This run uses the ASAP7 PDK with modified .lib files. The gates' delay, capacitance and power values were changed, so the results differ from those of the original ASAP7. The other PDK files (.lef, .gds, wire RC) are unchanged.

<file path="config.mk">
export PLATFORM = asap7
export DESIGN_NAME = cgra_reset_seq_flat
export DESIGN_NICKNAME = d
export VERILOG_FILES = /design/src/rtl/cgra_reset_seq_if.sv /design/src/rtl/cgra_reset_seq.sv /design/src/flat_wrapper.sv
export SDC_FILE = /design/constraint.sdc
export NUM_CORES = 1
export LEC_CHECK = 0
export ABC_AREA = 1
export BUFFER_PORTS_ARGS = -buffer_cell BUFx4_ASAP7_75t_R
export CORE_UTILIZATION = 42
export CORNER = WC
export CTS_CLUSTER_DIAMETER = 10
export DETAILED_ROUTE_END_ITERATION = 16
export GPL_TIMING_DRIVEN = 1
export PLACE_DENSITY = 0.73
export SETUP_SLACK_MARGIN = 5.0
export SLEW_MARGIN = 20
export SYNTH_ARGS = -nofsm -noshare
export SYNTH_HDL_FRONTEND = slang
export SYNTH_SLANG_ARGS = --single-unit
export TNS_END_PERCENT = 50
export WC_NLDM_LIB_FILES = /design/modified/asap7sc7p5t_AO_RVT_SS_nldm_211120.lib /design/modified/asap7sc7p5t_INVBUF_RVT_SS_nldm_220122.lib /design/modified/asap7sc7p5t_OA_RVT_SS_nldm_211120.lib /design/modified/asap7sc7p5t_SIMPLE_RVT_SS_nldm_211120.lib /design/modified/asap7sc7p5t_SEQ_RVT_SS_nldm_220123.lib
</file>
<file path="constraint.sdc">
# times in ps, capacitances in fF
create_clock -name clk -period 1060 [get_ports clk]
set_clock_uncertainty 5 [all_clocks]
set_input_delay 212 -clock clk [delete_from_list [all_inputs] [get_ports clk]]
set_output_delay 212 -clock clk [all_outputs]
set_load 5 [all_outputs]
</file>
<file path="src/rtl/cgra_reset_seq_if.sv">
// cgra_reset_seq_if
// Control and status bundle between the host register block and the reset sequencer.
//   master : host side. It drives start, the sequence configuration, ch_en,
//            irq_in and the watchdog controls. It observes rst_out, busy, done,
//            wd_timeout and heartbeat.
//   slave  : sequencer side. It uses the same signals with the directions reversed.
// Parameters NUM_CH, CNT_W and TIMEOUT_W must match the sequencer instance.
interface cgra_reset_seq_if #(
    parameter int NUM_CH    = 4,
    parameter int CNT_W     = 16,
    parameter int TIMEOUT_W = 32
);
    logic                 start;
    logic [CNT_W-1:0]     pre_cycles;
    logic [CNT_W-1:0]     hold_cycles;
    logic [CNT_W-1:0]     stagger_cycles;
    logic [NUM_CH-1:0]    ch_en;
    logic [NUM_CH-1:0]    rst_out;
    logic                 busy;
    logic                 done;
    logic                 irq_in;
    logic [TIMEOUT_W-1:0] wd_limit;
    logic                 wd_clear;
    logic                 wd_timeout;
    logic                 heartbeat;

    modport master (
        output start, pre_cycles, hold_cycles, stagger_cycles, ch_en,
        output irq_in, wd_limit, wd_clear,
        input  rst_out, busy, done, wd_timeout, heartbeat
    );

    modport slave (
        input  start, pre_cycles, hold_cycles, stagger_cycles, ch_en,
        input  irq_in, wd_limit, wd_clear,
        output rst_out, busy, done, wd_timeout, heartbeat
    );
endinterface

</file>
<file path="src/rtl/cgra_reset_seq.sv">
// cgra_reset_seq
// Reset sequencer for bring-up of array sub-domains. A start request produces
// a low-high-low reset pulse on NUM_CH channels. The channels then release one
// after another, spaced by a programmable stagger. After the sequence ends, a
// watchdog waits for an interrupt. A heartbeat pulse runs freely in parallel.
// Ports:
//   clk      : clock
//   reset_n  : asynchronous active-low reset
//   bus      : cgra_reset_seq_if.slave. It carries start, the pre/hold/stagger
//              counts, ch_en, rst_out, busy, done, irq_in, wd_limit, wd_clear,
//              wd_timeout and heartbeat.
// Build option:
//   RESET_SEQ_AUTOSTART_EN : when defined, the sequencer fires one internal
//              start in the first cycle after reset is released. That start
//              uses PRE_DEF, HOLD_DEF and STAG_DEF, with every channel enabled.
//
// state     | meaning
// ----------+----------------------------------------------------------
// S_IDLE    | waiting for start, rst_out low
// S_PRE     | rst_out held low for max(pre,1) cycles
// S_ASSERT  | rst_out = latched ch_en for max(hold,1) cycles
// S_RELEASE | channel i drops i*stagger cycles after entry; done follows
module cgra_reset_seq #(
    parameter int NUM_CH    = 4,
    parameter int CNT_W     = 16,
    parameter int TIMEOUT_W = 32,
    parameter int HB_PERIOD = 1000,
    parameter int PRE_DEF   = 3,
    parameter int HOLD_DEF  = 3,
    parameter int STAG_DEF  = 0
) (
    input  logic            clk,
    input  logic            reset_n,
    cgra_reset_seq_if.slave bus
);
    localparam int REL_W = CNT_W + 4;
    localparam int HB_W  = $clog2(HB_PERIOD);

    typedef enum logic [1:0] {
        S_IDLE,
        S_PRE,
        S_ASSERT,
        S_RELEASE
    } state_t;

    state_t              state_q, state_d;
    logic [CNT_W-1:0]    tmr_q, tmr_d;
    logic [REL_W-1:0]    rel_q, rel_d;
    logic [CNT_W-1:0]    hold_q;
    logic [CNT_W-1:0]    stag_q;
    logic [NUM_CH-1:0]   en_q;
    logic                done_q, done_d;
    logic                latch;
    logic [NUM_CH-1:0]   rst_comb;

    logic                 wd_armed_q;
    logic [TIMEOUT_W-1:0] wd_cnt_q;
    logic                 wd_to_q;
    logic [HB_W-1:0]      hb_q;

    logic                auto_start;
    logic                start_req;
    logic [CNT_W-1:0]    cfg_pre, cfg_hold, cfg_stag;
    logic [NUM_CH-1:0]   cfg_en;
    logic [CNT_W-1:0]    pre_tc, hold_tc;
    logic [REL_W-1:0]    rel_span;

`ifdef RESET_SEQ_AUTOSTART_EN
    logic auto_q;

    // auto_q is high while reset is held and for the first cycle after release.
    always_ff @(posedge clk or negedge reset_n) begin
        if (!reset_n) begin
            auto_q <= 1'b1;
        end else begin
            auto_q <= 1'b0;
        end
    end

    assign auto_start = auto_q;
`else
    assign auto_start = 1'b0;
`endif

    assign start_req = bus.start | auto_start;
    assign cfg_pre   = auto_start ? CNT_W'(PRE_DEF)  : bus.pre_cycles;
    assign cfg_hold  = auto_start ? CNT_W'(HOLD_DEF) : bus.hold_cycles;
    assign cfg_stag  = auto_start ? CNT_W'(STAG_DEF) : bus.stagger_cycles;
    assign cfg_en    = auto_start ? {NUM_CH{1'b1}}   : bus.ch_en;

    // Down-counter terminal values. A count of 0 behaves as 1.
    assign pre_tc  = (cfg_pre  == '0) ? '0 : cfg_pre  - CNT_W'(1);
    assign hold_tc = (cfg_hold == '0) ? '0 : cfg_hold - CNT_W'(1);

    // The RELEASE phase lasts (NUM_CH-1)*stagger + 1 cycles.
    assign rel_span = REL_W'(NUM_CH - 1) * REL_W'(stag_q);

    always_ff @(posedge clk or negedge reset_n) begin
        if (!reset_n) begin
            state_q <= S_IDLE;
            tmr_q   <= '0;
            rel_q   <= '0;
            hold_q  <= '0;
            stag_q  <= '0;
            en_q    <= '0;
            done_q  <= 1'b0;
        end else begin
            state_q <= state_d;
            tmr_q   <= tmr_d;
            rel_q   <= rel_d;
            done_q  <= done_d;
            if (latch) begin
                hold_q <= hold_tc;
                stag_q <= cfg_stag;
                en_q   <= cfg_en;
            end
        end
    end

    always_comb begin
        state_d  = state_q;
        tmr_d    = tmr_q;
        rel_d    = rel_q;
        done_d   = 1'b0;
        latch    = 1'b0;
        rst_comb = '0;
        unique case (state_q)
            S_IDLE: begin
                if (start_req) begin
                    state_d = S_PRE;
                    tmr_d   = pre_tc;
                    latch   = 1'b1;
                end
            end
            S_PRE: begin
                if (tmr_q == '0) begin
                    state_d = S_ASSERT;
                    tmr_d   = hold_q;
                end else begin
                    tmr_d = tmr_q - CNT_W'(1);
                end
            end
            S_ASSERT: begin
                rst_comb = en_q;
                if (tmr_q == '0) begin
                    state_d = S_RELEASE;
                    rel_d   = rel_span;
                end else begin
                    tmr_d = tmr_q - CNT_W'(1);
                end
            end
            S_RELEASE: begin
                // rel_q counts down from rel_span. Channel i has been released
                // once rel_q reaches (NUM_CH-1-i)*stagger.
                for (int i = 0; i < NUM_CH; i++) begin
                    rst_comb[i] = en_q[i] &
                                  (rel_q > (REL_W'(NUM_CH - 1 - i) * REL_W'(stag_q)));
                end
                if (rel_q == '0) begin
                    state_d = S_IDLE;
                    done_d  = 1'b1;
                end else begin
                    rel_d = rel_q - REL_W'(1);
                end
            end
            default: state_d = S_IDLE;
        endcase
    end

    // Watchdog. It arms on the edge that raises done. The limit is loaded into
    // a down-counter, so timeout fires wd_limit cycles after done. An accepted
    // start or wd_clear overrides everything else.
    always_ff @(posedge clk or negedge reset_n) begin
        if (!reset_n) begin
            wd_armed_q <= 1'b0;
            wd_cnt_q   <= '0;
            wd_to_q    <= 1'b0;
        end else if (latch || bus.wd_clear) begin
            wd_armed_q <= 1'b0;
            wd_cnt_q   <= '0;
            wd_to_q    <= 1'b0;
        end else if (done_d && (bus.wd_limit != '0)) begin
            wd_armed_q <= 1'b1;
            wd_cnt_q   <= bus.wd_limit;
        end else if (wd_armed_q) begin
            if (bus.irq_in) begin
                wd_armed_q <= 1'b0;
            end else if (wd_cnt_q == TIMEOUT_W'(1)) begin
                wd_armed_q <= 1'b0;
                wd_cnt_q   <= '0;
                wd_to_q    <= 1'b1;
            end else begin
                wd_cnt_q <= wd_cnt_q - TIMEOUT_W'(1);
            end
        end
    end

    always_ff @(posedge clk or negedge reset_n) begin
        if (!reset_n) begin
            hb_q <= '0;
        end else if (hb_q == HB_W'(HB_PERIOD - 1)) begin
            hb_q <= '0;
        end else begin
            hb_q <= hb_q + HB_W'(1);
        end
    end

    // rst_out is decoded from state, so an asynchronous reset clears it at once.
    assign bus.rst_out    = rst_comb;
    assign bus.busy       = (state_q != S_IDLE);
    assign bus.done       = done_q;
    assign bus.wd_timeout = wd_to_q;
    assign bus.heartbeat  = (hb_q == HB_W'(HB_PERIOD - 1));
endmodule
</file>
<file path="src/flat_wrapper.sv">
// flat-port wrapper written by rule: the top's interface ports become plain ports
module cgra_reset_seq_flat 
#(
    parameter int NUM_CH    = 4,
    parameter int CNT_W     = 16,
    parameter int TIMEOUT_W = 32,
    parameter int HB_PERIOD = 1000,
    parameter int PRE_DEF   = 3,
    parameter int HOLD_DEF  = 3,
    parameter int STAG_DEF  = 0
)
  (clk, reset_n, bus_start, bus_pre_cycles, bus_hold_cycles, bus_stagger_cycles, bus_ch_en, bus_irq_in, bus_wd_limit, bus_wd_clear, bus_rst_out, bus_busy, bus_done, bus_wd_timeout, bus_heartbeat);
  cgra_reset_seq_if #(.NUM_CH(NUM_CH), .CNT_W(CNT_W), .TIMEOUT_W(TIMEOUT_W)) bus_i ();
  input  logic clk;
  input  logic reset_n;
  input wire logic [$bits(bus_i.start)-1:0] bus_start;
  input wire logic [$bits(bus_i.pre_cycles)-1:0] bus_pre_cycles;
  input wire logic [$bits(bus_i.hold_cycles)-1:0] bus_hold_cycles;
  input wire logic [$bits(bus_i.stagger_cycles)-1:0] bus_stagger_cycles;
  input wire logic [$bits(bus_i.ch_en)-1:0] bus_ch_en;
  input wire logic [$bits(bus_i.irq_in)-1:0] bus_irq_in;
  input wire logic [$bits(bus_i.wd_limit)-1:0] bus_wd_limit;
  input wire logic [$bits(bus_i.wd_clear)-1:0] bus_wd_clear;
  output wire logic [$bits(bus_i.rst_out)-1:0] bus_rst_out;
  output wire logic [$bits(bus_i.busy)-1:0] bus_busy;
  output wire logic [$bits(bus_i.done)-1:0] bus_done;
  output wire logic [$bits(bus_i.wd_timeout)-1:0] bus_wd_timeout;
  output wire logic [$bits(bus_i.heartbeat)-1:0] bus_heartbeat;
  assign bus_i.start = bus_start;
  assign bus_i.pre_cycles = bus_pre_cycles;
  assign bus_i.hold_cycles = bus_hold_cycles;
  assign bus_i.stagger_cycles = bus_stagger_cycles;
  assign bus_i.ch_en = bus_ch_en;
  assign bus_i.irq_in = bus_irq_in;
  assign bus_i.wd_limit = bus_wd_limit;
  assign bus_i.wd_clear = bus_wd_clear;
  assign bus_rst_out = bus_i.rst_out;
  assign bus_busy = bus_i.busy;
  assign bus_done = bus_i.done;
  assign bus_wd_timeout = bus_i.wd_timeout;
  assign bus_heartbeat = bus_i.heartbeat;
  cgra_reset_seq #(.NUM_CH(NUM_CH), .CNT_W(CNT_W), .TIMEOUT_W(TIMEOUT_W), .HB_PERIOD(HB_PERIOD), .PRE_DEF(PRE_DEF), .HOLD_DEF(HOLD_DEF), .STAG_DEF(STAG_DEF)) u_core (.clk(clk), .reset_n(reset_n), .bus(bus_i));
endmodule
</file>
<file path="asap7_excerpts/config.mk">
# Excerpt of asap7/config.mk
# A value set with ?= is a default, which the design's own settings replace.
export DONT_USE_CELLS          = *x1p*_ASAP7* *xp*_ASAP7*
export DONT_USE_CELLS          += SDF* ICG*
export PLACE_DENSITY ?= 0.60
export MIN_ROUTING_LAYER       ?= M2
export MIN_CLK_ROUTING_LAYER   ?= M4
export MAX_ROUTING_LAYER       ?= M7
</file>
<file path="asap7_excerpts/tech.lef">
# Excerpt of asap7/lef/asap7_tech_1x_201209.lef
LAYER M1
  TYPE ROUTING ;
  DIRECTION VERTICAL ;
  PITCH 0.036 ;
  WIDTH 0.018 ;
END M1
LAYER M2
  TYPE ROUTING ;
  DIRECTION HORIZONTAL ;
  WIDTH 0.018 ;
  PITCH 0.045 0.036 ;
END M2
LAYER M3
  TYPE ROUTING ;
  DIRECTION VERTICAL ;
  PITCH 0.036 ;
  WIDTH 0.018 ;
END M3
LAYER M4
  TYPE ROUTING ;
  DIRECTION HORIZONTAL ;
  PITCH 0.048 ;
  WIDTH 0.024 ;
END M4
LAYER M5
  TYPE ROUTING ;
  DIRECTION VERTICAL ;
  PITCH 0.048 ;
  WIDTH 0.024 ;
END M5
LAYER M6
  TYPE ROUTING ;
  DIRECTION HORIZONTAL ;
  PITCH 0.064 ;
  WIDTH 0.032 ;
END M6
LAYER M7
  TYPE ROUTING ;
  DIRECTION VERTICAL ;
  PITCH 0.064 ;
  WIDTH 0.032 ;
  TYPE ROUTING ;
  DIRECTION VERTICAL ;
END M7
# Excerpt of asap7/lef/asap7sc7p5t_28_R_1x_220121a.lef
SITE asap7sc7p5t
  CLASS CORE ;
  SIZE 0.054 BY 0.270 ;
END asap7sc7p5t
</file>
<file path="asap7_excerpts/setRC.tcl">
# Excerpt of asap7/setRC.tcl
# Resistance in kohm and capacitance in fF, per um of wire. Final timing uses extracted values instead.
set_layer_rc -layer M2 -resistance 4.62311E-02 -capacitance 1.84542E-01
set_layer_rc -layer M3 -resistance 3.63251E-02 -capacitance 1.53955E-01
set_layer_rc -layer M4 -resistance 2.03083E-02 -capacitance 1.89434E-01
set_layer_rc -layer M5 -resistance 1.93005E-02 -capacitance 1.71593E-01
set_layer_rc -layer M6 -resistance 1.18619E-02 -capacitance 1.76146E-01
set_layer_rc -layer M7 -resistance 1.25311E-02 -capacitance 1.47030E-01
set_wire_rc -signal -resistance 3.23151E-02 -capacitance 1.73323E-01
set_wire_rc -clock -resistance 5.13971E-02 -capacitance 1.44549E-01
</file>
<file path="asap7_excerpts/modified/cells.lib">
/* modified .lib (not the original values) */
/* Excerpt of the modified library that the flow read. It holds, for a selection of cell families,
   the type with the most total area after synthesis of the first run. It also covers part of the
   worst setup path after layout of the first run. Delay tables are given for some arcs of that
   path, cut to the rows and columns near its slews and loads. Where several tables fit an arc's
   edges, the slowest sets its delay; tables that set no delay on this path are left out. The other
   tables are samples, cut to their first index points. Units and nominal conditions, the same in
   each file, are given once. Everything else is left out. */
/* /design/modified/asap7sc7p5t_AO_RVT_SS_nldm_211120.lib (modified) */
library (asap7sc7p5t_AO_RVT_SS_nldm_211120) {
  delay_model : table_lookup;
  capacitive_load_unit (1,ff);
  leakage_power_unit : "1pW";
  time_unit : "1ps";
  voltage_unit : "1V";
  nom_voltage : 0.63;
  lu_table_template (delay_template_7x7_x1) {
    variable_1 : input_net_transition;
    variable_2 : total_output_net_capacitance;
  }
  cell (AO21x1_ASAP7_75t_R) {
    area : 0.08748;
    leakage_power () {
      value : 3382.61;
    }
    pin (Y) {
      direction : output;
      function : "(A1 * A2) + (B)";
      max_capacitance : 46.08;
      timing () {
        related_pin : "A1";
        timing_sense : positive_unate;
        timing_type : combinational;
        cell_rise (delay_template_7x7_x1) {
          index_1 ("5, 10");
          index_2 ("0.72, 1.44, 2.88");
          values ( \
            "39.9846, 48.493, 64.1689", \
            "42.0307, 50.5442, 66.2178" \
          );
        }
      }
    }
    pin (A1) {
      direction : input;
      capacitance : 0.663713;
    }
    pin (A2) {
      direction : input;
      capacitance : 0.681445;
    }
    pin (B) {
      direction : input;
      capacitance : 0.682592;
    }
  }
}
/* /design/modified/asap7sc7p5t_INVBUF_RVT_SS_nldm_220122.lib (modified) */
library (asap7sc7p5t_INVBUF_RVT_SS_nldm_211120) {
  lu_table_template (delay_template_7x7_x1) {
    variable_1 : input_net_transition;
    variable_2 : total_output_net_capacitance;
  }
  cell (BUFx2_ASAP7_75t_R) {
    area : 0.0729;
    leakage_power () {
      value : 2809.99;
    }
    pin (Y) {
      direction : output;
      function : "A";
      max_capacitance : 92.16;
    }
    pin (A) {
      direction : input;
      capacitance : 0.46598;
    }
  }
  cell (BUFx3_ASAP7_75t_R) {
    area : 0.08748;
    pin (Y) {
      direction : output;
      function : "A";
      max_capacitance : 92.16;
      timing () {
        related_pin : "A";
        timing_sense : positive_unate;
        timing_type : combinational;
        cell_fall (delay_template_7x7_x1) {
          index_1 ("40, 80");
          index_2 ("1.44, 2.88, 5.76");
          values ( \
            "35.928, 39.1912, 44.6963", \
            "46.2049, 49.781, 55.5272" \
          );
        }
      }
    }
    pin (A) {
      direction : input;
      capacitance : 0.54069;
    }
  }
  cell (INVx1_ASAP7_75t_R) {
    area : 0.04374;
    leakage_power () {
      value : 1789.11;
    }
    pin (Y) {
      direction : output;
      function : "!A";
      max_capacitance : 46.08;
    }
    pin (A) {
      direction : input;
      capacitance : 0.509314;
    }
  }
  cell (INVx3_ASAP7_75t_R) {
    area : 0.0729;
    pin (Y) {
      direction : output;
      function : "!A";
      max_capacitance : 92.16;
      timing () {
        related_pin : "A";
        timing_sense : negative_unate;
        timing_type : combinational;
        cell_rise (delay_template_7x7_x1) {
          index_1 ("20, 40, 80");
          index_2 ("1.44, 2.88, 5.76");
          values ( \
            "14.424, 18.8086, 25.8228", \
            "19.0085, 25.1023, 34.2766", \
            "24.7864, 33.2479, 46.2058" \
          );
        }
      }
    }
    pin (A) {
      direction : input;
      capacitance : 1.44511;
    }
  }
}
/* /design/modified/asap7sc7p5t_OA_RVT_SS_nldm_211120.lib (modified) */
library (asap7sc7p5t_OA_RVT_SS_nldm_211120) {
  lu_table_template (delay_template_7x7_x1) {
    variable_1 : input_net_transition;
    variable_2 : total_output_net_capacitance;
  }
  cell (OAI21x1_ASAP7_75t_R) {
    area : 0.11664;
    leakage_power () {
      value : 5078.5;
    }
    pin (Y) {
      direction : output;
      function : "(!A1 * !A2) + (!B)";
      max_capacitance : 46.08;
      timing () {
        related_pin : "A1";
        timing_sense : negative_unate;
        timing_type : combinational;
        cell_rise (delay_template_7x7_x1) {
          index_1 ("20, 40, 80");
          index_2 ("1.44, 2.88");
          values ( \
            "27.8462, 38.532", \
            "34.9939, 45.5646", \
            "44.88, 59.1576" \
          );
        }
      }
    }
    pin (A1) {
      direction : input;
      capacitance : 1.05909;
    }
    pin (A2) {
      direction : input;
      capacitance : 0.900598;
    }
    pin (B) {
      direction : input;
      capacitance : 1.20259;
    }
  }
}
/* /design/modified/asap7sc7p5t_SIMPLE_RVT_SS_nldm_211120.lib (modified) */
library (asap7sc7p5t_SIMPLE_RVT_SS_nldm_211120) {
  lu_table_template (delay_template_7x7_x1) {
    variable_1 : input_net_transition;
    variable_2 : total_output_net_capacitance;
  }
  power_lut_template (power_template_7x7_x1) {
    variable_1 : input_transition_time;
    variable_2 : total_output_net_capacitance;
  }
  cell (AND2x2_ASAP7_75t_R) {
    area : 0.08748;
    leakage_power () {
      value : 3907.14;
    }
    pin (Y) {
      direction : output;
      function : "(A * B)";
      max_capacitance : 92.16;
      timing () {
        related_pin : "A";
        timing_sense : positive_unate;
        timing_type : combinational;
        cell_rise (delay_template_7x7_x1) {
          index_1 ("5, 10, 20");
          index_2 ("1.44, 2.88");
          values ( \
            "36.2644, 43.5359", \
            "38.0919, 45.3597", \
            "41.4491, 48.6943" \
          );
        }
      }
    }
    pin (A) {
      direction : input;
      capacitance : 0.528045;
    }
    pin (B) {
      direction : input;
      capacitance : 0.578658;
    }
  }
  cell (MAJx2_ASAP7_75t_R) {
    area : 0.13122;
    leakage_power () {
      value : 3632.38;
    }
    pin (Y) {
      direction : output;
      function : "(A * B) + (A * C) + (B * C)";
      max_capacitance : 92.16;
      timing () {
        related_pin : "A";
        timing_sense : positive_unate;
        timing_type : combinational;
        cell_rise (delay_template_7x7_x1) {
          index_1 ("5, 10, 20");
          index_2 ("1.44, 2.88");
          values ( \
            "28.2219, 33.4636", \
            "29.5795, 34.8066", \
            "32.4249, 37.6405" \
          );
        }
      }
    }
    pin (A) {
      direction : input;
      capacitance : 0.544762;
    }
    pin (B) {
      direction : input;
      capacitance : 1.02531;
    }
    pin (C) {
      direction : input;
      capacitance : 0.864969;
    }
  }
  cell (NAND2x1_ASAP7_75t_R) {
    area : 0.08748;
    leakage_power () {
      value : 2151.99;
    }
    pin (Y) {
      direction : output;
      function : "(!A) + (!B)";
      max_capacitance : 46.08;
      timing () {
        related_pin : "A";
        timing_sense : negative_unate;
        timing_type : combinational;
        cell_rise (delay_template_7x7_x1) {
          index_1 ("20, 40, 80");
          index_2 ("1.44, 2.88");
          values ( \
            "25.8744, 35.5679", \
            "33.5192, 43.3809", \
            "45.3405, 58.013" \
          );
        }
      }
    }
    pin (A) {
      direction : input;
      capacitance : 1.12838;
    }
    pin (B) {
      direction : input;
      capacitance : 1.12782;
    }
  }
  cell (NOR2x1_ASAP7_75t_R) {
    area : 0.08748;
    leakage_power () {
      value : 3340.75;
    }
    pin (Y) {
      direction : output;
      function : "(!A * !B)";
      max_capacitance : 46.08;
      timing () {
        related_pin : "A";
        timing_sense : negative_unate;
        timing_type : combinational;
        cell_fall (delay_template_7x7_x1) {
          index_1 ("20, 40, 80");
          index_2 ("0.72, 1.44, 2.88");
          values ( \
            "16.5355, 20.0621, 26.8408", \
            "22.4758, 26.9277, 34.1622", \
            "30.9532, 36.9367, 46.7365" \
          );
        }
      }
      internal_power () {
        related_pin : "B";
        rise_power (power_template_7x7_x1) {
          index_1 ("5, 10, 20");
          index_2 ("0.72, 1.44");
          values ( \
            "0.118182, 0.119902", \
            "0.115013, 0.117076", \
            "0.112457, 0.114135" \
          );
        }
      }
    }
    pin (A) {
      direction : input;
      capacitance : 0.987215;
    }
    pin (B) {
      direction : input;
      capacitance : 1.00344;
    }
  }
  cell (OR3x1_ASAP7_75t_R) {
    area : 0.08748;
    leakage_power () {
      value : 2860.14;
    }
    pin (Y) {
      direction : output;
      function : "(A) + (B) + (C)";
      max_capacitance : 46.08;
      timing () {
        related_pin : "A";
        timing_sense : positive_unate;
        timing_type : combinational;
        cell_rise (delay_template_7x7_x1) {
          index_1 ("5, 10, 20");
          index_2 ("0.72, 1.44, 2.88");
          values ( \
            "29.4537, 36.9154, 51.2135", \
            "32.1239, 39.6223, 53.9877", \
            "37.4489, 44.9075, 59.1097" \
          );
        }
      }
    }
    pin (A) {
      direction : input;
      capacitance : 0.648031;
    }
    pin (B) {
      direction : input;
      capacitance : 0.602866;
    }
    pin (C) {
      direction : input;
      capacitance : 0.60348;
    }
  }
  cell (TIEHIx1_ASAP7_75t_R) {
    area : 0.04374;
    leakage_power () {
      value : 2.55046;
    }
    pin (H) {
      direction : output;
      function : "1";
    }
  }
  cell (XOR2x2_ASAP7_75t_R) {
    area : 0.16038;
    leakage_power () {
      value : 5496.86;
    }
    pin (Y) {
      direction : output;
      function : "(A * !B) + (!A * B)";
      max_capacitance : 92.16;
      timing () {
        related_pin : "A";
        timing_sense : negative_unate;
        timing_type : combinational;
        when : "B";
        cell_rise (delay_template_7x7_x1) {
          index_1 ("40, 80, 160");
          index_2 ("1.44, 2.88, 5.76");
          values ( \
            "56.8899, 62.697, 72.7208", \
            "65.5633, 71.3661, 81.4303", \
            "77.663, 83.4739, 93.4975" \
          );
        }
      }
      internal_power () {
        related_pin : "B";
        when : "!A";
        rise_power (power_template_7x7_x1) {
          index_1 ("5, 10");
          index_2 ("1.44, 2.88, 5.76");
          values ( \
            "0.159668, 0.164551, 0.17004", \
            "0.158688, 0.163374, 0.168908" \
          );
        }
      }
    }
    pin (A) {
      direction : input;
      capacitance : 0.965871;
    }
    pin (B) {
      direction : input;
      capacitance : 1.02732;
    }
  }
}
/* /design/modified/asap7sc7p5t_SEQ_RVT_SS_nldm_220123.lib (modified) */
library (asap7sc7p5t_SEQ_RVT_SS_nldm_220123) {
  lu_table_template (delay_template_7x7) {
    variable_1 : input_net_transition;
    variable_2 : total_output_net_capacitance;
  }
  power_lut_template (passive_power_template_7x1) {
    variable_1 : input_transition_time;
  }
  cell (DFFASRHQNx1_ASAP7_75t_R) {
    area : 0.37908;
    leakage_power () {
      value : 7928.69;
    }
    pin (QN) {
      direction : output;
      function : "IQN";
      max_capacitance : 46.08;
      timing () {
        related_pin : "CLK";
        timing_sense : non_unate;
        timing_type : rising_edge;
        cell_fall (delay_template_7x7) {
          index_1 ("20, 40");
          index_2 ("1.44, 2.88, 5.76");
          values ( \
            "105.705, 121.471, 144.276", \
            "113.369, 129.145, 151.935" \
          );
        }
      }
    }
    pin (CLK) {
      direction : input;
      capacitance : 0.538138;
      internal_power () {
        when : "(!D * !RESETN * !SETN * !QN)";
        rise_power (passive_power_template_7x1) {
          index_1 ("5, 10");
          values ( \
            "0.15071, 0.149594" \
          );
        }
      }
    }
    pin (D) {
      direction : input;
      capacitance : 0.654486;
    }
    pin (RESETN) {
      direction : input;
      capacitance : 0.872991;
    }
    pin (SETN) {
      direction : input;
      capacitance : 1.27275;
    }
    ff (IQN,IQNN) {
      clear : "!SETN";
      clocked_on : "CLK";
      next_state : "!D";
      preset : "!RESETN";
    }
  }
}
</file>
Results with the modified .lib:
# The excerpt's cells in the synthesized netlist of the first run
[synth_cell_usage]
columns = ["lib_cell", "n", "total_area_um2"]
rows = [
  ["DFFASRHQNx1", 119, 45.111],
  ["NOR2x1", 325, 28.431],
  ["XOR2x2", 86, 13.793],
  ["OAI21x1", 100, 11.664],
  ["NAND2x1", 101, 8.835],
  ["INVx1", 193, 8.442],
  ["AO21x1", 56, 4.899],
  ["BUFx2", 64, 4.666],
  ["AND2x2", 43, 3.762],
  ["MAJx2", 11, 1.443],
  ["OR3x1", 11, 0.962],
  ["BUFx3", 8, 0.700],
  ["INVx3", 1, 0.073],
  ["TIEHIx1", 1, 0.044],
  ["types not in the excerpt (25)", 297, 40.255],
  ["all cells", 1416, 173.079],
]

# Worst setup path after layout of the first run, arc by arc
# Extracted parasitics: loads include the wires, and delays are computed at the effective capacitance, not at the whole load.
[layout_launch]
path_type = "register to output"
launch_clk_at_ps = 121.1
[layout_arcs]
columns = ["lib_cell", "arc", "edge_in_out", "wire_delay_in_ps", "in_slew_ps", "fanout", "output_load_fF", "cell_delay_ps", "out_arrival_ps"]
rows = [
  ["DFFASRHQNx1", "CLK -> QN", "rise -> fall", 0.0, 23.1, 3, 2.69, 120.3, 241.4],
  ["BUFx3", "A -> Y", "fall -> fall", 0.5, 65.1, 1, 1.09, 41.5, 283.5],
  ["XOR2x2", "A -> Y", "fall -> fall", 0.1, 13.1, 4, 5.16, 52.8, 336.4],
  ["INVx3", "A -> Y", "fall -> rise", 0.4, 37.4, 3, 3.51, 26.1, 362.9],
  ["NOR2x1", "B -> Y", "rise -> fall", 0.2, 31.0, 2, 1.89, 23.9, 387.0],
  ["NAND2x1", "A -> Y", "fall -> rise", 0.2, 28.1, 2, 1.65, 30.4, 417.7],
  ["NOR2x1", "A -> Y", "rise -> fall", 0.0, 37.1, 1, 1.11, 23.9, 441.6],
  ["NOR2x1", "B -> Y", "fall -> rise", 0.1, 22.7, 1, 1.25, 19.7, 461.4],
  ["OAI21x1", "B -> Y", "rise -> fall", 0.1, 25.6, 2, 2.59, 30.4, 491.9],
  ["XOR2x2", "A -> Y", "fall -> rise", 0.3, 45.0, 1, 1.05, 56.4, 548.6],
  ["NOR2x1", "B -> Y", "rise -> fall", 0.1, 16.9, 1, 1.09, 15.5, 564.1],
  ["OAI21x1", "A1 -> Y", "fall -> rise", 0.1, 33.8, 2, 2.12, 37.7, 601.9],
  ["NOR2x1", "A -> Y", "rise -> fall", 0.1, 51.4, 1, 1.51, 30.1, 632.2],
  ["NAND2x1", "B -> Y", "fall -> rise", 0.3, 29.5, 3, 3.58, 41.0, 673.4],
  ["BUFx6f", "A -> Y", "rise -> rise", 0.2, 65.2, 1, 1.36, 35.4, 709.0],
  ["NOR3x1", "B -> Y", "rise -> fall", 0.1, 11.7, 1, 1.00, 17.2, 726.3],
  ["NOR2x1", "A -> Y", "fall -> rise", 0.0, 32.4, 1, 1.44, 24.7, 751.0],
  ["NOR2x1", "B -> Y", "rise -> fall", 0.2, 28.9, 1, 1.10, 19.0, 770.3],
  ["NOR2x1", "A -> Y", "fall -> rise", 0.1, 38.1, 1, 1.96, 29.2, 799.6],
  ["BUFx6f", "A -> Y", "rise -> rise", 0.5, 36.8, 1, 5.10, 33.3, 833.3],
]
[layout_capture]
arrival_time_ps = 833.8
t_required_ps = 843.0
setup_slack_ps = 9.2

Results with the modified .lib:
==> metrics.csv, run 1 <==
metric,value,unit
status,"complete, no violations",
die_w,22.3,µm
wl_per_cell,1.79,µm
avgSynthCellArea,0.122,µm²
relSlewSlack,23.8,%
final_cells,1838,
multiInputGateArea,113,µm²
crit_fanout,4,
setup.worst_path.end,bus_rst_out[0],
overflow,0,
finalCriticalPeriod,1051,ps
grt_pass1_vias,11300,
path_class,flip-flop to output port,
track_usage,8.21,%
portBuffers,96,
viasPerCell,6.50,
ys_ff_latch,119,
finalSetupViolCount,0,
ant_nets,0,
hpwl,2.52,mm
wl,3.28,mm
vdd_drop_max,0.00214,V
r2r_end,u_core.rel_q[7],
path_clk_slew,23,ps
ios,97,
fin_nets,1769,
drcViolationCount,0,
insertedDiodeCount,0,
final_core_util,50.2,%
start_util,42.8,%
arrival,834,ps
grt_pass1_wl,5.43,mm
rsz0062_at_grt,true,
max_freq,0.952,GHz
crit_path_end_kind,output port,
dp.cells,1743,
die_area,497,µm²
first_iter_violations,109,
seqCellArea,45.1,µm²
async_flop_share,100,%
grt_max_degree,68,
core-area,405,µm²
tns,0,ps
dieHeight,22.3,µm
reg2reg_slack,142,ps
pre_cts_ws,69.4,ps
syn_area,173,µm²
tightestPinTransition,244,ps
rows,74,
yosysWarningCount,1,
post-route-period-util,99.1,%
report.final.slew_viol_count,0,
synthFlopType,DFFASRHQNx1,
max-cap-violations,0,
yosysSeqAreaShare,26.1,%
drt-pass1-iter-count,3,
m4_length,221,µm
wl_m3,1.66,mm
hold_depth,1,
leakage,4740,nW
nFillCells,2041,
place.gp.congestion,0.559,
drive_gt1_share,29.6,%
hp-class,flip-flop to flip-flop,
clkLatencyLatePin,121,ps
crit_path_start,u_core.stag_q[14],
cts_inserted_buffers,17,
timing.rr.start,u_core.tmr_q[0],
area_growth,17.3,%
hold_violations,0,
setup_slack,9.19,ps
cts.path.max_buffers,2,
clockRootBuffer,BUFx4,
crit_path_start_kind,flip-flop,
vias,11900,
syn_inst,1416,
wl_m2,1.32,mm
cts.sinks,119,
reg2reg_depth,19,
p_per_area,4400,nW/µm²
ys_types,39,
cts_tree,built,
crit_required,843,ps
htree_levels,4,
[cell usage in the layout, fill, tap and decap left out, types with 12 or more instances in the layout]
cell and n:
NOR2x1 325, INVx1 183, DFFASRHQNx1 119, TIEHIx1 119, BUFx3 101, OAI21x1 100, BUFx4 95, NAND2x1 93
NOR3x1 91, XOR2x2 86, AO21x1 56, AND2x2 43, OA21x2 39, AND3x1 24, OAI22x1 19, XNOR2x2 18
INVx2 18, BUFx10 17, NAND3x1 13, NAND2x2 12
[flip-flops by register name, summed over array words and instances, names as in the netlist]
signal                 count
u_core.wd_cnt_q           32
u_core.rel_q              20
u_core.hold_q             16
u_core.stag_q             16
u_core.tmr_q              16
u_core.hb_q               10
u_core.en_q                4
u_core.state_q             2
u_core.bus.done            1
u_core.bus.wd_timeout      1
u_core.wd_armed_q          1
[timing repair]
action / 4_1_cts / 5_1_grt
pin swaps: 34 / 23
endpoints found under the setup margin: 2 / 4
hold buffers: 0 / 0
gates resized for setup: 15 / 8
setup buffers: 49 / 17
endpoints found under the hold margin: 0 / 0
[cell families (layout without fill, tap and decap cells)]
logic type,after synthesis,after routing,share of synthesized area (%)
AND/OR/NAND/NOR,658,658,39.2
buffers and inverters,282,438,8.78
other,1,119,0.0253
flip-flops,119,119,26.1
XOR/XNOR,104,104,9.64
adder cells (fa/ha/maj),11,11,0.834
AO/OA/AOI/OAI,241,241,15.5
[synthesized netlist by cell type, drive strengths merged, types with 6 or more instances]
library cell | number | area [µm²]
NOR2 | 333 | 29.6
BUF | 77 | 5.98
INV | 205 | 9.21
NOR3 | 95 | 15.6
OR2 | 7 | 0.612
OA21 | 39 | 3.98
AND4 | 11 | 1.12
AO22 | 6 | 0.787
OAI22 | 19 | 2.77
XNOR2 | 18 | 2.89
NAND3 | 17 | 3.25
NAND2 | 105 | 9.42
OR3 | 11 | 0.962
XOR2 | 86 | 13.8
AND2 | 43 | 3.76
OA211 | 7 | 0.816
OA22 | 6 | 0.875
DFFASRHQN | 119 | 45.1
AND3 | 25 | 2.20
MAJ | 11 | 1.44
AO21 | 56 | 4.90
AND5 | 8 | 0.933
OAI21 | 100 | 11.7
[layout make-up]
| cell class | count | share of cell area, % |
|---|---|---|
| multi-input cells | 1014 | 55.8 |
| flip-flops and latches | 119 | 22.2 |
| repair buffers | 204 | 9.73 |
| inverters | 205 | 4.62 |
| tie cells | 119 | 2.56 |
| clock buffers | 23 | 2.52 |
| well taps | 148 | 2.13 |
| clock inverters | 6 | 0.381 |
[worst max-delay path, cell delays in order (launching register included)]
cell and delay, ps:
DFFASRHQNx1 120, BUFx3 42, XOR2x2 53, INVx3 26, NOR2x1 24, NAND2x1 30
NOR2x1 24, NOR2x1 20, OAI21x1 30, XOR2x2 56, NOR2x1 15, OAI21x1 38
NOR2x1 30, NAND2x1 41, BUFx6f 35, NOR3x1 17, NOR2x1 25, NOR2x1 19
NOR2x1 29, BUFx6f 33
[worst min-delay path by stage]
stage | to | slack [ps] | startpoint
2_1_floorplan | u_core.hold_q[2] | 86 | u_core.hold_q[2]
3_3_place_gp | u_core.hold_q[2] | 90 | u_core.hold_q[2]
3_5_place_dp | u_core.hold_q[4] | 91 | u_core.hold_q[4]
4_1_cts | u_core.hold_q[4] | 91 | u_core.hold_q[4]
5_1_grt | u_core.hold_q[14] | 85 | reset_n
6_report | u_core.hold_q[2] | 91 | u_core.hold_q[2]
[per-layer routing]
metal  part of all wire, %  up-vias  track usage (%)
M1                       -     4869                -
M2                      40     6558             19.1
M3                      51      441             16.8
M4                     6.7       80             2.03
M5                     2.4        0             1.91
M6                       0        0                0
M7                       0        -                0
[power by group]
part           switching [W]  total [W]  internal (W)
clock network      0.0000487   0.000123     0.0000739
logic               0.000363   0.000650      0.000283
registers          0.0000306   0.000121     0.0000898
[metrics by stage]
stage / cell area, µm² / total power, W / hold WS [ps]
finish: 203 / 0.000894 / 91.3
global route: 203 / 0.000933 / 84.7
CTS: 201 / 0.000879 / 91.0
detailed placement: 190 / 0.000706 / 91.1
global placement: 190 / 0.000701 / 89.8
floorplan: 178 / 0.000646 / 86.1
(Power assumes the default switching activity.)
==> run 2: changes to the inputs <==
--- a/config.mk
+++ b/config.mk
@@ -7,6 +7,7 @@
 export LEC_CHECK = 0
 export ABC_AREA = 1
 export BUFFER_PORTS_ARGS = -buffer_cell BUFx4_ASAP7_75t_R
+export CORE_ASPECT_RATIO = 1.2
 export CORE_UTILIZATION = 42
 export CORNER = WC
 export CTS_CLUSTER_DIAMETER = 10
Results with the modified .lib:
==> run 2 against run 1 <==
Effect of this change: maximum frequency is 0.32% lower; combinational power is 0.8% lower; sequential share of layout area is 0.38 points lower; worst setup slack worse by 3.4 ps; register-to-register slack better by 22 ps; routed wire length is 0.82% lower; worst hold slack worse by 0.57 ps; power is 3.9% higher; highest routed layer unchanged; critical path type unchanged; final area is 1.7% higher; utilization is 0.34 points higher; non-clock buffer count is 5 lower; count of clock-buffer cells in the layout is 3 lower.
==> metrics.csv, run 2 (synthesis gave the netlist of run 1 again) <==
metric,value,unit,change
p_per_area,4500,nW/µm²,+2.1%
drcViolationCount,0,,unchanged
largest_reg_flops,32,,unchanged
drt-pass1-iter-count,4,,+1
max_freq,0.949,GHz,-0.32%
path_clk_slew,20,ps,-3 ps
vdd_drop_max,0.00204,V,-4.7%
start_util,42.3,%,-0.45 points
die_area,498,µm²,about the same
report.final.slew_viol_count,0,,unchanged
ios,97,,unchanged
post-route-period-util,99.5,%,+0.32 points
portBuffers,96,,unchanged
cts.path.max_buffers,2,,unchanged
htree_levels,4,,unchanged
fin_nets,1764,,-0.28%
overflow,0,,unchanged
wl,3.26,mm,-0.82%
crit_required,843,ps,about the same
grt_max_degree,66,,-2.9%
p_total,0.000929,W,+3.9%
viasPerCell,6.45,,-0.76%
layout_commonest_cell,NOR2x1,,
regMostFlops,u_core.wd_cnt_q,,
max-cap-violations,0,,unchanged
core-area,409,µm²,+1.1%
finalCriticalPeriod,1054,ps,+3.40 ps
place.gp.congestion,0.583,,+4.3%
grt_pass1_wl,5.27,mm,-2.9%
crit_fanout,5,,+1
rsz0062_at_grt,true,,
area_growth,19.3,%,
ant_nets,0,,unchanged
leakage,4840,nW,+2.0%
hold_buffers,0,,unchanged
crit_path_end_kind,output port,,
dieHeight,24.2,µm,+8.7%
final_core_util,50.5,%,+0.34 points
cts.sinks,119,,unchanged
vias,11900,,unchanged
clkLatencyLatePin,119,ps,-2 ps
hp-class,flip-flop to flip-flop,,
drive_gt1_share,29.6,%,-0.083 points
grt_pass1_vias,11100,,-1.6%
status,"complete, no violations",,
rows,82,,+11%
mostFrequentLayoutCells,"NOR2x1, INVx1, DFFASRHQNx1, TIEHIx1, OAI21x1",,
cts_inserted_buffers,17,,unchanged
insertedDiodeCount,0,,unchanged
hpwl,2.50,mm,-0.66%
hold_violations,0,,unchanged
wl_per_cell,1.76,µm,-1.6%
arrival,837,ps,+3 ps
tightestPinTransition,237,ps,-7.18 ps
crit_path_start_kind,flip-flop,,
finalSetupViolCount,0,,unchanged
first_iter_violations,118,,+8.3%
path_class,flip-flop to output port,,
final.hold.worst_slack,90.7,ps,-0.574 ps
track_usage,8.05,%,-0.16 points
die_w,20.5,µm,-7.9%
top_regs,"u_core.wd_cnt_q (32), u_core.rel_q (20)",,
clockRootBuffer,BUFx8,,
cts_tree,built,,
relSlewSlack,26.1,%,+2.2 points
-- run 2: stage by stage --
step / setup WS (ps) / TNS [ps] / cells / area (µm²)
global route: -20.9 / -35.7 / 1852 / 206
CTS: -7.90 / -7.90 / 1815 / 202
detailed placement: 62.3 / 0 / 1757 / 191
finish: 5.79 / 0 / 1852 / 206
floorplan: 154 / 0 / 1534 / 178
global placement: 72.8 / 0 / 1757 / 191
-- run 2: critical path, cell delays in order, from the launching register on --
cell and delay [ps]:
DFFASRHQNx1 134, XOR2x2 83, NAND2x2 27, OAI21x1 29, NOR2x1 32, INVx2 26
NAND2x1 18, OAI21x1 42, XOR2x2 55, XOR2x2 51, NOR2x1 19, NAND2x1 41
NOR3x1 36, NOR3x1 22, NOR2x1 21, NOR2x1 22, NOR2x1 26, BUFx6f 32
-- run 2: routing by layer --
layer	GRT usage, %	wire length (µm)	up-vias
M1	-	-	4862
M7	0	0	-
M2	17.8	1260	6584
M6	0	0	0
M4	1.65	211	56
M5	2.04	69	0
M3	17.5	1720	446
-- run 2: what timing repair did --
| action | in CTS | in global routing |
|---|---|---|
| pin swaps | 4 | 37 |
| setup buffers | 26 | 37 |
| setup endpoints to repair | 3 | 3 |
| gates resized for setup | 5 | 17 |
-- run 2: cell type report --
type	count	area, µm²
repair buffers	199	19.5
inverters	205	9.36
clock inverters	12	2.80
clock buffers	20	6.30
fillers	2032	202
well taps	164	4.78
multi-input cells	1014	113
tie cells	119	5.21
flip-flops and latches	119	45.1
-- run 2: final timing paths --
| path | from | endpoint | slack, ps | cells after the start |
|---|---|---|---|---|
| setup / recovery | u_core.stag_q[6] | bus_rst_out[0] | 6 | 17 |
| hold / removal | u_core.hold_q[4] | u_core.hold_q[4] | 91 | 1 |
| setup reg to reg | u_core.tmr_q[0] | u_core.tmr_q[4] | 164 | 18 |
| hold reg to reg | u_core.hold_q[4] | u_core.hold_q[4] | 91 | 1 |
| max in group asynchronous | reset_n | u_core.tmr_q[8] | 745 | 2 |
| min in group asynchronous | reset_n | u_core.rel_q[11] | 118 | 1 |
-- run 2: power by group --
part	switching [W]	total, W	internal [W]	leakage, nW
Combinational	0.000360	0.000645	0.000281	4060
Clock	0.0000643	0.000162	0.0000973	283
Sequential	0.0000314	0.000122	0.0000900	499
==> run 3: changes to the inputs <==
--- a/config.mk
+++ b/config.mk
@@ -5,7 +5,7 @@
 export SDC_FILE = /design/constraint.sdc
 export NUM_CORES = 1
 export LEC_CHECK = 0
-export ABC_AREA = 1
+export ABC_AREA = 0
 export BUFFER_PORTS_ARGS = -buffer_cell BUFx4_ASAP7_75t_R
 export CORE_ASPECT_RATIO = 1.2
 export CORE_UTILIZATION = 42
Results with the modified .lib:
==> run 3 against run 2 <==
Effect of this change: the flow now finishes with violations (setup timing); largest cell class unchanged; sequential share of layout area grew 3.0 points; power fell by 26%; final area decreased by 12%; worst setup slack got worse by 140 ps; critical endpoint unchanged; non-clock buffer count increased by 28.
==> metrics.csv, run 3 <==
metric,value,unit,change
status,"complete, but fails checks",,
violations,setup timing,,
grt_pass1_wl,5.34,mm,+1.3%
cts_inserted_buffers,17,,unchanged
portBuffers,96,,unchanged
mostFrequentLayoutCells,"AO21x1, DFFASRHQNx1, TIEHIx1, BUFx3, BUFx4",,
yosysSeqAreaShare,30.3,%,+4.3 points
rsz0062_at_grt,true,,
hp-class,flip-flop to flip-flop,,
tightestPinTransition,231,ps,-6.09 ps
post-route-period-util,112,%,+13 points
max-cap-violations,0,,unchanged
synth.most_common_cell,AO21x1,,
reg2reg_slack,91,ps,-73 ps
leakage,4440,nW,-8.3%
report.final.slew_viol_count,0,,unchanged
htree_levels,4,,unchanged
synthFlopType,DFFASRHQNx1,,
dieHeight,22.6,µm,-6.7%
ys_top_cells_by_area,"DFFASRHQNx1, AO21x1, XNOR2x2",,
layout_commonest_cell,AO21x1,,
setup_slack,-131,ps,-137 ps
top_regs,"u_core.wd_cnt_q (32), u_core.rel_q (20)",,
crit_path_end_kind,output port,,
drt-pass1-iter-count,4,,unchanged
ys_ff_latch,119,,unchanged
nFillCells,1783,,-12%
die_w,19.2,µm,-6.6%
syn_area,149,µm²,-14%
cts.sinks,119,,unchanged
ant_nets,0,,unchanged
overflow,0,,unchanged
synth_commonest_cells,"AO21x1, DFFASRHQNx1, BUFx2",,
finalSetupViolCount,3,,+3
hold_violations,0,,unchanged
first_iter_violations,392,,+230%
syn_inst,1146,,-19%
cts_tree,built,,
hpwl,2.60,mm,+4.0%
drcViolationCount,0,,unchanged
grt_pass1_vias,10800,,-2.4%
hold_buffers,0,,unchanged
yosysWarningCount,1,,unchanged
path_clk_slew,24,ps,+4 ps
drive_gt1_share,39.7,%,+10 points
regMostFlops,u_core.wd_cnt_q,,
arrival,974,ps,+137 ps
core-area,351,µm²,-14%
async_flop_share,100,%,unchanged
ys_types,43,,+10%
clkLatencyLatePin,120,ps,about the same
start_util,42.3,%,about the same
insertedDiodeCount,0,,unchanged
track_usage,9.49,%,+1.4 points
relSlewSlack,28.0,%,+1.9 points
ios,97,,unchanged
wl,3.38,mm,+3.7%
max_freq,0.839,GHz,-12%
die_area,434,µm²,-13%
cts.path.max_buffers,2,,unchanged
crit_fanout,8,,+3
wl_per_cell,2.14,µm,+22%
path_class,flip-flop to output port,,
viasPerCell,7.50,,+16%
finalCriticalPeriod,1191,ps,+137 ps
final.hold.worst_slack,89.0,ps,-1.74 ps
crit_path_start_kind,flip-flop,,
p_per_area,3790,nW/µm²,-16%
synth_top_area_share,30.3,%,+4.3 points
pre_cts_ws,-30.1,ps,-92.4 ps
synth_top_cell_by_area,DFFASRHQNx1,,
clockRootBuffer,BUFx4,,
avgSynthCellArea,0.130,µm²,+6.1%
grt_max_degree,65,,-1.5%
vdd_drop_max,0.00129,V,-37%
largest_reg_flops,32,,unchanged
place.gp.congestion,0.610,,+4.6%
vias,11900,,-0.69%
rows,76,,-7.3%
area_growth,22.1,%,
crit_required,843,ps,about the same
fin_nets,1505,,-15%
-- run 3: critical path, stage by stage (launching register included) --
cell and delay [ps]:
DFFASRHQNx1 125, BUFx3 45, BUFx6f 30, OR5x1 101, AO21x2 84, OA211x2 68
AO21x1 62, AO221x1 88, OR5x1 119, OA31x2 47, OA31x2 52, BUFx6f 31
-- run 3: layout make-up --
type / instances / area [µm²] / share of cell area [%]
well taps: 152 / 4.43 / 2.44
clock inverters: 10 / 2.13 / 1.17
clock buffers: 22 / 5.32 / 2.93
tie cells: 119 / 5.21 / 2.87
inverters: 77 / 3.50 / 1.93
repair buffers: 227 / 22.2 / 12.3
flip-flops and latches: 119 / 45.1 / 24.9
multi-input cells: 855 / 93.5 / 51.5
-- run 3: timing repair --
item,CTS,global route
resized for setup,16,10
setup buffers,8,6
setup endpoints to repair,4,4
pin swaps,13,10
-- run 3: where the power goes --
group / switching [W] / internal [W] / total (W)
clock: 0.0000561 / 0.0000802 / 0.000136
combinational: 0.000229 / 0.000216 / 0.000448
sequential: 0.0000241 / 0.0000788 / 0.000103
-- run 3: path summary, 6_finish.rpt --
check / from / to / depth (start not counted)
max: u_core.stag_q[5] / bus_rst_out[0] / 11
min: u_core.hold_q[8] / u_core.hold_q[8] / 1
max reg2reg: u_core.rel_q[3] / u_core.wd_cnt_q[14] / 10
min reg2reg: u_core.hold_q[8] / u_core.hold_q[8] / 1
max in group asynchronous: reset_n / u_core.tmr_q[2] / 2
min in group asynchronous: reset_n / u_core.stag_q[13] / 1
-- run 3: metrics by stage --
stage / TNS [ps] / utilization (%) / area, µm² / instances / power [W]
2_1_floorplan: -174 / - / 154 / 1264 / 0.000457
3_3_place_gp: -19.9 / 49.0 / 172 / 1535 / 0.000535
3_5_place_dp: -30.1 / 49.0 / 172 / 1535 / 0.000540
4_1_cts: -191 / 51.4 / 181 / 1575 / 0.000682
5_1_grt: -229 / 51.7 / 181 / 1581 / 0.000714
6_report: -144 / 51.7 / 181 / 1581 / 0.000688
-- run 3: kinds of logic (layout without fill, tap and decap cells) --
kind of cell | count (synthesis) | after routing | synth area share, %
AOI/OAI and AO/OA | 378 | 378 | 28.9
buffers and inverters | 171 | 336 | 6.99
xor gates and xnor gates | 83 | 83 | 8.95
adders and majority gates | 9 | 9 | 0.794
DFF | 119 | 119 | 30.3
and+or+nand+nor | 385 | 385 | 24.0
other | 1 | 119 | 0.0294
-- run 3: metal layers --
metal	routed length, µm	part of all wire [%]	track usage, %
M2	1170	35	20.7
M3	1810	54	21.0
M4	322	9.5	2.00
M5	73	2.2	2.11
M6	0	0	0
M7	0	0	0
